File: src/rtl/mul_pipe_if.sv
// -----------------------------------------------------------------------------
// mul_pipe_if
// Request/response bundle for the pipelined RV multiplier.
//   request : in_valid/in_ready handshake, in_op, in_rs1, in_rs2,
//             in_rd_addr, in_tag, in_instr, flush
//   response: out_valid/out_ready handshake, out_data, out_rd_addr,
//             out_rd_wr_en, out_tag, out_instr, busy
// Modports:
//   master - the issuing side (decode / testbench)
//   slave  - the multiplier itself
// -----------------------------------------------------------------------------
interface mul_pipe_if #(
  parameter int XLEN  = 32,
  parameter int TAG_W = 32
);
  logic             in_valid;
  logic             in_ready;
  logic [1:0]       in_op;
  logic [XLEN-1:0]  in_rs1;
  logic [XLEN-1:0]  in_rs2;
  logic [4:0]       in_rd_addr;
  logic [TAG_W-1:0] in_tag;
  logic [31:0]      in_instr;
  logic             flush;
  logic             out_valid;
  logic             out_ready;
  logic [XLEN-1:0]  out_data;
  logic [4:0]       out_rd_addr;
  logic             out_rd_wr_en;
  logic [TAG_W-1:0] out_tag;
  logic [31:0]      out_instr;
  logic             busy;

  modport master (
    output in_valid, in_op, in_rs1, in_rs2, in_rd_addr, in_tag, in_instr,
           flush, out_ready,
    input  in_ready, out_valid, out_data, out_rd_addr, out_rd_wr_en,
           out_tag, out_instr, busy
  );

  modport slave (
    input  in_valid, in_op, in_rs1, in_rs2, in_rd_addr, in_tag, in_instr,
           flush, out_ready,
    output in_ready, out_valid, out_data, out_rd_addr, out_rd_wr_en,
           out_tag, out_instr, busy
  );
endinterface

File: src/rtl/mul_pipe.sv
// -----------------------------------------------------------------------------
// mul_pipe
// Fully pipelined RV M-extension multiplier (MUL, MULH, MULHSU, MULHU) with
// valid/ready on both sides and bubble-collapsing stage advance.
//
// Ports:
//   clk    - clock
//   rst_n  - asynchronous active-low reset
//   bus    - mul_pipe_if.slave (request, response, flush, busy)
//
// Parameters:
//   XLEN   - operand/result width
//   STAGES - pipeline depth, legal 2..6; accept-to-result latency in cycles
//   TAG_W  - instruction tag width
//
// Build option:
//   MUL_SKID_EN - adds a one-entry skid buffer after the last stage, which
//                 removes the combinational out_ready -> in_ready path and
//                 raises capacity to STAGES+1.
//
// Stage layout: S0 holds the extended operands, S1 the product (multiplier
// may be retimed across S1..S(STAGES-1)), the last stage selects the result.
// -----------------------------------------------------------------------------
module mul_pipe #(
  parameter int XLEN   = 32,
  parameter int STAGES = 3,
  parameter int TAG_W  = 32
) (
  input  logic      clk,
  input  logic      rst_n,
  mul_pipe_if.slave bus
);

  localparam int LAST = STAGES - 1;
  localparam int PW   = 2 * XLEN;

  typedef enum logic [1:0] {
    OP_MUL    = 2'b00,
    OP_MULH   = 2'b01,
    OP_MULHSU = 2'b10,
    OP_MULHU  = 2'b11
  } op_e;

  typedef struct packed {
    logic [4:0]       rd_addr;
    logic [TAG_W-1:0] tag;
    logic [31:0]      instr;
  } meta_t;

  typedef struct packed {
    op_e   op;
    meta_t meta;
  } ctrl_t;

  logic [STAGES-1:0] valid_q, valid_d, load;
  ctrl_t             ctrl_q [STAGES];
  ctrl_t             ctrl_d [STAGES];
  logic [XLEN:0]     a_q, a_d, b_q, b_d;
  logic [PW-1:0]     prod_q [1:LAST];
  logic [PW-1:0]     prod_d [1:LAST];
  logic [PW-1:0]     a_ext, b_ext;
  logic [XLEN-1:0]   last_data;
  logic              last_go;   // last stage may hand its entry onward
  logic              accept;

  // A stage may load when it, or any stage downstream of it, has a hole, or
  // when the last stage is draining. This is the ripple of
  // "empty or advancing" written without a combinational self-reference.
  for (genvar k = 0; k < STAGES; k++) begin : g_load
    assign load[k] = last_go | ~(&valid_q[LAST:k]);
  end

  assign bus.in_ready = load[0] & ~bus.flush;
  assign accept       = bus.in_valid & bus.in_ready;

  // S0: operand extension. rs1 is signed except for MULHU, rs2 is signed
  // only for MUL/MULH (op[1] clear).
  assign valid_d[0] = load[0] ? accept : valid_q[0];
  assign ctrl_d[0]  = load[0] ? ctrl_t'{op:   op_e'(bus.in_op),
                                        meta: meta_t'{rd_addr: bus.in_rd_addr,
                                                      tag:     bus.in_tag,
                                                      instr:   bus.in_instr}}
                              : ctrl_q[0];
  assign a_d = load[0] ? {bus.in_rs1[XLEN-1] & (bus.in_op != OP_MULHU), bus.in_rs1} : a_q;
  assign b_d = load[0] ? {bus.in_rs2[XLEN-1] & ~bus.in_op[1], bus.in_rs2} : b_q;

  // Only the low 2*XLEN bits of the (XLEN+1)x(XLEN+1) signed product are ever
  // selected, so sign-extending to 2*XLEN and multiplying modulo 2^(2*XLEN)
  // yields exactly those bits.
  assign a_ext = {{(PW-XLEN-1){a_q[XLEN]}}, a_q};
  assign b_ext = {{(PW-XLEN-1){b_q[XLEN]}}, b_q};

  for (genvar k = 1; k < STAGES; k++) begin : g_stage
    assign valid_d[k] = load[k] ? valid_q[k-1] : valid_q[k];
    assign ctrl_d[k]  = load[k] ? ctrl_q[k-1]  : ctrl_q[k];
    if (k == 1) begin : g_mul
      assign prod_d[k] = load[k] ? a_ext * b_ext : prod_q[k];
    end else begin : g_carry
      assign prod_d[k] = load[k] ? prod_q[k-1] : prod_q[k];
    end
  end

  // NOTE: sequential state is updated with non-blocking assignments only, so
  // every stage samples its neighbour's pre-edge value.
  // NOTE: data registers are reset as well as valids because the response
  // fields must read zero while in reset; flush only touches valid bits.
  always_ff @(posedge clk or negedge rst_n) begin
    if (!rst_n) begin
      valid_q <= '0;
      ctrl_q  <= '{default: '0};
      a_q     <= '0;
      b_q     <= '0;
      prod_q  <= '{default: '0};
    end else begin
      valid_q <= bus.flush ? '0 : valid_d;
      ctrl_q  <= ctrl_d;
      a_q     <= a_d;
      b_q     <= b_d;
      prod_q  <= prod_d;
    end
  end

  assign last_data = (ctrl_q[LAST].op == OP_MUL) ? prod_q[LAST][XLEN-1:0]
                                                 : prod_q[LAST][PW-1:XLEN];

  meta_t out_meta;

`ifdef MUL_SKID_EN
  logic            skid_valid_q;
  logic [XLEN-1:0] skid_data_q;
  meta_t           skid_meta_q;

  // The last stage keeps moving while the skid is free: its entry either
  // leaves on out_ready or parks in the skid.
  assign last_go = ~skid_valid_q;

  always_ff @(posedge clk or negedge rst_n) begin
    if (!rst_n) begin
      skid_valid_q <= 1'b0;
      skid_data_q  <= '0;
      skid_meta_q  <= '0;
    end else begin
      if (bus.flush)         skid_valid_q <= 1'b0;
      else if (skid_valid_q) skid_valid_q <= ~bus.out_ready;
      else                   skid_valid_q <= valid_q[LAST] & ~bus.out_ready;
      if (!skid_valid_q) begin
        skid_data_q <= last_data;
        skid_meta_q <= ctrl_q[LAST].meta;
      end
    end
  end

  assign bus.out_valid = skid_valid_q | valid_q[LAST];
  assign bus.out_data  = skid_valid_q ? skid_data_q : last_data;
  assign out_meta      = skid_valid_q ? skid_meta_q : ctrl_q[LAST].meta;
  assign bus.busy      = skid_valid_q | (|valid_q);
`else
  assign last_go       = bus.out_ready;
  assign bus.out_valid = valid_q[LAST];
  assign bus.out_data  = last_data;
  assign out_meta      = ctrl_q[LAST].meta;
  assign bus.busy      = |valid_q;
`endif

  assign bus.out_rd_wr_en = bus.out_valid;
  assign bus.out_rd_addr  = out_meta.rd_addr;
  assign bus.out_tag      = out_meta.tag;
  assign bus.out_instr    = out_meta.instr;

endmodule

File: src/flat_wrapper.sv
// flat-port wrapper written by rule: the top's interface ports become plain ports
module mul_pipe_flat 
#(
  parameter int XLEN   = 32,
  parameter int STAGES = 3,
  parameter int TAG_W  = 32
)
  (clk, rst_n, bus_in_valid, bus_in_op, bus_in_rs1, bus_in_rs2, bus_in_rd_addr, bus_in_tag, bus_in_instr, bus_flush, bus_out_ready, bus_in_ready, bus_out_valid, bus_out_data, bus_out_rd_addr, bus_out_rd_wr_en, bus_out_tag, bus_out_instr, bus_busy);
  mul_pipe_if #(.XLEN(XLEN), .TAG_W(TAG_W)) bus_i ();
  input  logic clk;
  input  logic rst_n;
  input wire logic [$bits(bus_i.in_valid)-1:0] bus_in_valid;
  input wire logic [$bits(bus_i.in_op)-1:0] bus_in_op;
  input wire logic [$bits(bus_i.in_rs1)-1:0] bus_in_rs1;
  input wire logic [$bits(bus_i.in_rs2)-1:0] bus_in_rs2;
  input wire logic [$bits(bus_i.in_rd_addr)-1:0] bus_in_rd_addr;
  input wire logic [$bits(bus_i.in_tag)-1:0] bus_in_tag;
  input wire logic [$bits(bus_i.in_instr)-1:0] bus_in_instr;
  input wire logic [$bits(bus_i.flush)-1:0] bus_flush;
  input wire logic [$bits(bus_i.out_ready)-1:0] bus_out_ready;
  output wire logic [$bits(bus_i.in_ready)-1:0] bus_in_ready;
  output wire logic [$bits(bus_i.out_valid)-1:0] bus_out_valid;
  output wire logic [$bits(bus_i.out_data)-1:0] bus_out_data;
  output wire logic [$bits(bus_i.out_rd_addr)-1:0] bus_out_rd_addr;
  output wire logic [$bits(bus_i.out_rd_wr_en)-1:0] bus_out_rd_wr_en;
  output wire logic [$bits(bus_i.out_tag)-1:0] bus_out_tag;
  output wire logic [$bits(bus_i.out_instr)-1:0] bus_out_instr;
  output wire logic [$bits(bus_i.busy)-1:0] bus_busy;
  assign bus_i.in_valid = bus_in_valid;
  assign bus_i.in_op = bus_in_op;
  assign bus_i.in_rs1 = bus_in_rs1;
  assign bus_i.in_rs2 = bus_in_rs2;
  assign bus_i.in_rd_addr = bus_in_rd_addr;
  assign bus_i.in_tag = bus_in_tag;
  assign bus_i.in_instr = bus_in_instr;
  assign bus_i.flush = bus_flush;
  assign bus_i.out_ready = bus_out_ready;
  assign bus_in_ready = bus_i.in_ready;
  assign bus_out_valid = bus_i.out_valid;
  assign bus_out_data = bus_i.out_data;
  assign bus_out_rd_addr = bus_i.out_rd_addr;
  assign bus_out_rd_wr_en = bus_i.out_rd_wr_en;
  assign bus_out_tag = bus_i.out_tag;
  assign bus_out_instr = bus_i.out_instr;
  assign bus_busy = bus_i.busy;
  mul_pipe #(.XLEN(XLEN), .STAGES(STAGES), .TAG_W(TAG_W)) u_core (.clk(clk), .rst_n(rst_n), .bus(bus_i));
endmodule
File: config.mk
export PLATFORM = asap7
export DESIGN_NAME = mul_pipe_flat
export DESIGN_NICKNAME = d
export VERILOG_FILES = /design/src/rtl/mul_pipe_if.sv /design/src/rtl/mul_pipe.sv /design/src/flat_wrapper.sv
export SDC_FILE = /design/constraint.sdc
export NUM_CORES = 2
export LEC_CHECK = 0
export BUFFER_PORTS_ARGS = -buffer_cell BUFx4_ASAP7_75t_R
export CORE_MARGIN = 1.5
export CORE_UTILIZATION = 45
export CORNER = BC
export DETAILED_ROUTE_END_ITERATION = 10
export PLACE_DENSITY_LB_ADDON = 0.1
export RECOVER_POWER = 25
export SLEW_MARGIN = 20
export SYNTH_ARGS = -nofsm -noshare
export SYNTH_HDL_FRONTEND = slang
export SYNTH_SLANG_ARGS = --single-unit
File: constraint.sdc
# times in ps, capacitances in fF
create_clock -name clk -period 1540 [get_ports clk]
set_clock_uncertainty 10 [all_clocks]
set_input_delay 231 -clock clk [delete_from_list [all_inputs] [get_ports clk]]
set_output_delay 231 -clock clk [all_outputs]
set_load 2 [all_outputs]
# Word level (Yosys, flattened, before mapping)

Cells that the tools add are included.

Register bits: 410
Bits in latches: 0
Memory bits (writable): 0
ROM bits: 0
Output and inout port bits: 105
Word-level logic and storage cells: 45
Memories: 0

Add/subtract/negate cells: 0
Multiply operators: 1
Divide/modulo/power cells: 0
$lt $le $gt $ge: 0
Eq/ne operators: 1
Shift operators: 0
Multiplexer cells: 5
Bitwise operators: 12
Reduce and logical (&&, ||, !) cells: 7

Operators with widths:

| kind                                           | count |
|---|---|
| 33-bit by 33-bit multiplier with 64-bit output | 1 |
| 32-bit 2-to-1 mux                              | 1 |
| 2-bit nonzero test                             | 3 |
| 1-bit NOT                                      | 5 |
| 1-bit AND                                      | 4 |
| 1-bit 2-to-1 mux                               | 3 |
| 3-bit 2-to-1 mux                               | 1 |
| 1-bit OR                                       | 3 |
| 3-bit AND reduction                            | 1 |
| 3-bit OR reduction                             | 1 |
| 2-bit logical NOT                              | 1 |
| 2-bit inequality test (second input constant)  | 1 |
| 2-bit AND reduction                            | 1 |

# Depth between registers and ports, before layout

Word-level depth: 7
Mapped depth: 32

# Worst setup path before layout

No wires, ideal clock.

Path type: register to register
Start: reg u_core.a_q[32]
End: reg u_core.prod_q[126] (netlist bit)
Arrival: 840.7 ps
Data required time: 1515.2 ps
Setup slack: 674.5 ps
Cell stages (with the launch flop): 29
Buffers on the path: 4
Period minus slack after synthesis: 865.5 ps
Path through: DFFASRHQNx1 -> BUFx2 -> BUFx2 -> BUFx2 -> OR2x2 -> FAx1 -> BUFx2 -> INVx1 -> NOR2x1 -> NOR2x1 -> XNOR2x2 -> INVx1 -> FAx1 -> INVx1 -> FAx1 -> INVx1 -> FAx1 -> INVx1 -> FAx1 -> XOR2x2 -> AND2x2 -> AND3x1 -> AO21x1 -> AO21x1 -> NAND2x1 -> OA211x2 -> AND4x1 -> OAI21x1 -> OA211x2

Cells in the longest elaborated chain, start to end: 1

RTL lines:

| what                                           | RTL line        | RTL |
|---|---|---|
| start: declaration                             | mul_pipe.sv:58  | `logic [XLEN:0] a_q, a_d, b_q, b_d;` |
| start signal: assignment                       | mul_pipe.sv:111 | `a_q <= '0;` |
| start signal: assignment                       | mul_pipe.sv:117 | `a_q <= a_d;` |
| 33-bit by 33-bit multiplier with 64-bit output | mul_pipe.sv:97  | `assign prod_d[k] = load[k] ? a_ext * b_ext : prod_q[k];` |
| end signal: assignment                         | mul_pipe.sv:119 | `prod_q <= prod_d;` |
| end: declaration                               | mul_pipe.sv:59  | `logic [PW-1:0] prod_q [1:LAST];` |

No other way between the ends.
A chain may end at the register's enable or synchronous reset.

# Worst setup path in the final report

Start: reg u_core.b_q[6]
End: reg u_core.prod_q[126] (netlist bit)

Cells in the longest elaborated chain, start to end: 1

RTL lines:

| what                                           | RTL line        | RTL |
|---|---|---|
| start: declaration                             | mul_pipe.sv:58  |  |
| start signal: assignment                       | mul_pipe.sv:112 | `b_q <= '0;` |
| start signal: assignment                       | mul_pipe.sv:118 | `b_q <= b_d;` |
| 33-bit by 33-bit multiplier with 64-bit output | mul_pipe.sv:97  |  |

No other way between the ends.

==> metrics.md <==
| Metric | Value |
|---|---|
| CP Max Fanout | 43 |
| Port bufs | 244 |
| Most common cell in the netlist | INVx1 |
| Setup crit start kind | register |
| # hold bufs at CTS | 0 |
| Overflow after GRT | 0 |
| Crit path time final | around 1000 ps |
| WL final | 18,100 um |
| Netlist cell types | 43 |
| Number of nets in the layout | between 8,000 and 9,000 |
| Io pins | 245 |
| TritonCTS Sinks | 410 |
| CTS buffer count | 26 |
| GP Congestion | slightly below 0.6 |
| Rel. slew slack | -67.9% |
| Primary FF master, synth | DFFASRHQNx1 |
| Iteration-0 DRC Markers | 1,227 |
| Status | finished, violations left |
| Max H-tree Level | 1 |
| Fraction of registers with async set/reset | 100% |
| Req. time, crit path | approximately 1600 ps |
| Tcrit/Tclk final | between 60% and 70% |
| YS warnings | 1 |
| Max clock buf depth | 3 |
| Syn avg cell area | roughly 0.11 um^2 |
| Routed wire length per instance | between 2 and 2.5 um |
| HP Class | reg -> reg |
| Antenna fix cells | 0 |
| Setup ws final | 520 ps |
| Max incr delay on CP | 134 ps |
| Clock-pin slew on the worst setup and hold paths | between 15 and 20 ps |
| Post-synthesis xor/xnor area fraction | 6.50% |
| Largest net degree at the start of global routing | ~150 |
| Largest family of logic cells by synthesized area | adder cells |
| M3 Wirelength | between 8000 and 9000 um |
| First-pass GRT wire length | around 29,000 um |
| Post-synthesis adder-cell area fraction | about 29% |
| Yosys top cell area share | between 20% and 30% |
| Fraction of layout cells with a size suffix above 1 | between 10% and 20% |
| HPWL Detailed | between 10,000 and 15,000 um |
| Hold Vio Cnt, Final | 0 |
| All-Layer GR Usage | 10.8% |
| Worst Tran Pin Value | 537 ps |
| Synthesized flop and latch total | 410 |
| Area delta synth->final | 4.98% |
| Vias per cell | 6.79 |
| Clk root buf | BUFx8 |
| Final Setup Violations | 0 |
| Site Rows | roughly 160 |
| Post-CTS setup buffers | 0 |
| Residual DRC count | 0 |
| Die ar. | ~2100 um^2 |
| Detailed Routing Iterations Pass 1 | 4 |
| Cell Area, Synth | around 810 um^2 |
| Vias in the first global route | 50,200 |
| RSZ-0062 raised after global routing | no |
| CTS tree | built |
| M2 wire length | ~7400 um |
| Max Freq | between 900 and 1000 MHz |
| CP arrival | about 1100 ps |
| Initial core utilization | a little under half |
| Max Cap Violations | 3 |
| Placeable Area | ~1800 um^2 |
| Via count | 52,600 |
| Register area share after synthesis | 19.2% |
| Synth Instances | about 7,000 |
| Violated checks | max-capacitance violations, max-slew violations |
| Setup Crit Path Kind | reg -> reg |
| Post-cts sizing count | 0 |
| Critical-path top delay cell | FAx1 |
| Simple-gate share of the synthesized area | a little over a fifth |
| DIE WIDTH | around 45 um |
| Worst-Skew Late Latency | a little over 80 ps |
| Area leader, netlist | FAx1 |
| Top cells by count, synth | INVx1, NOR2x1, FAx1 |
| Total negative slack | 0 ps |
| Post-route antenna net violation count | 0 |
| Compound-Gate Fraction of Synth Area | about 8.6% |
| M4 wire length | 1810 um |
| Worst slack at placement | 531 ps |
| Crit end category | register |
| Largest cells by area after synthesis | FAx1, DFFASRHQNx1, NOR2x1 |
| Slew Limit Fails | 326 |
| DIE HEIGHT | ~45 um |
==> per-layer routing <==
layer  part of all wire, %  vias up  track usage [%]
M7                       0        -                0
M5                     1.2        0            0.845
M4                      10      154             2.19
M2                      41    31800             28.7
M6                       0        0                0
M1                       -    17800                -
M3                      48     2947             21.0
==> path summary, 6_finish.rpt <==
check / end / slack [ps] / start / depth (start not counted)
worst max-delay path: u_core.prod_q[126] / 520 / u_core.b_q[6] / 27
worst min-delay path: u_core.prod_q[31] / 23 / u_core.prod_q[95] / 1
worst max register to register: u_core.prod_q[126] / 520 / u_core.b_q[6] / 27
worst min register to register: u_core.prod_q[31] / 23 / u_core.prod_q[95] / 1
max in group asynchronous: u_core.prod_q[84] / 927 / rst_n / 3
min in group asynchronous: u_core.bus.out_tag[5] / 237 / rst_n / 1
==> kinds of logic after synthesis <==
kind of cell,after synthesis
other,1
AOI/OAI and AO/OA,656
and+or+nand+nor,2000
adders and majority gates,1182
buffers and inverters,2460
DFF,410
xor gates and xnor gates,327
==> layout by cell type (no fill, tap or decap), drive strengths merged, types with 10 or more instances in the layout <==
cell type and n:
INV 2007, NOR2 1225, FA 1076, DFFASRHQN 410, TIEHI 410, BUF 367, AND2 260, AO21 221
OR2 192, AOI21 184, XNOR2 184, NAND2 155, OA21 149, XOR2 143, MAJ 106, OR3 72
AND3 70, OAI21 39, OA211 22, AO221 15, OR4 10
==> through the flow <==
step                area (um^2)  util (%)  std cells  hold slack, ps
finish                      849      47.6       7754            22.6
floorplan                   826         -       7445            28.5
global placement            837      46.9       7707            29.7
global route                849      47.6       7754            21.5
CTS                         849      47.6       7753            19.7
detailed placement          837      46.9       7707            30.2
==> area by class of cell <==
class                   count  area [um^2]
fillers                  9917          935
multi-input cells        4165          532
flip-flops and latches    410          155
inverters                2004         87.7
repair buffers            328         32.6
tie cells                 410         17.9
well taps                 391         11.4
clock buffers              39         10.1
clock inverters             7         1.75
==> sequential cells by signal, indices dropped and copies added, names as in the netlist <==
name	count
u_core.bus.out_instr	32
u_core.prod_q	128
u_core.bus.out_tag	32
u_core.b_q	33
u_core.a_q	33
u_core.valid_q	3
u_core.ctrl_q	144
u_core.bus.out_rd_addr	5
==> worst max-delay path, delay by kind of cell (launching register included) <==
kind                       cells  cell delay [ps]
AOI/OAI and AO/OA              5               95
xor gates and xnor gates       4              136
and+or+nand+nor                7              128
buffers and inverters          6              217
DFF                            1               43
adders and majority gates      5              325
Power is left out: the tool's default activity adds up to more than one toggle a clock period on the data nets, which glitch-free logic cannot reach.
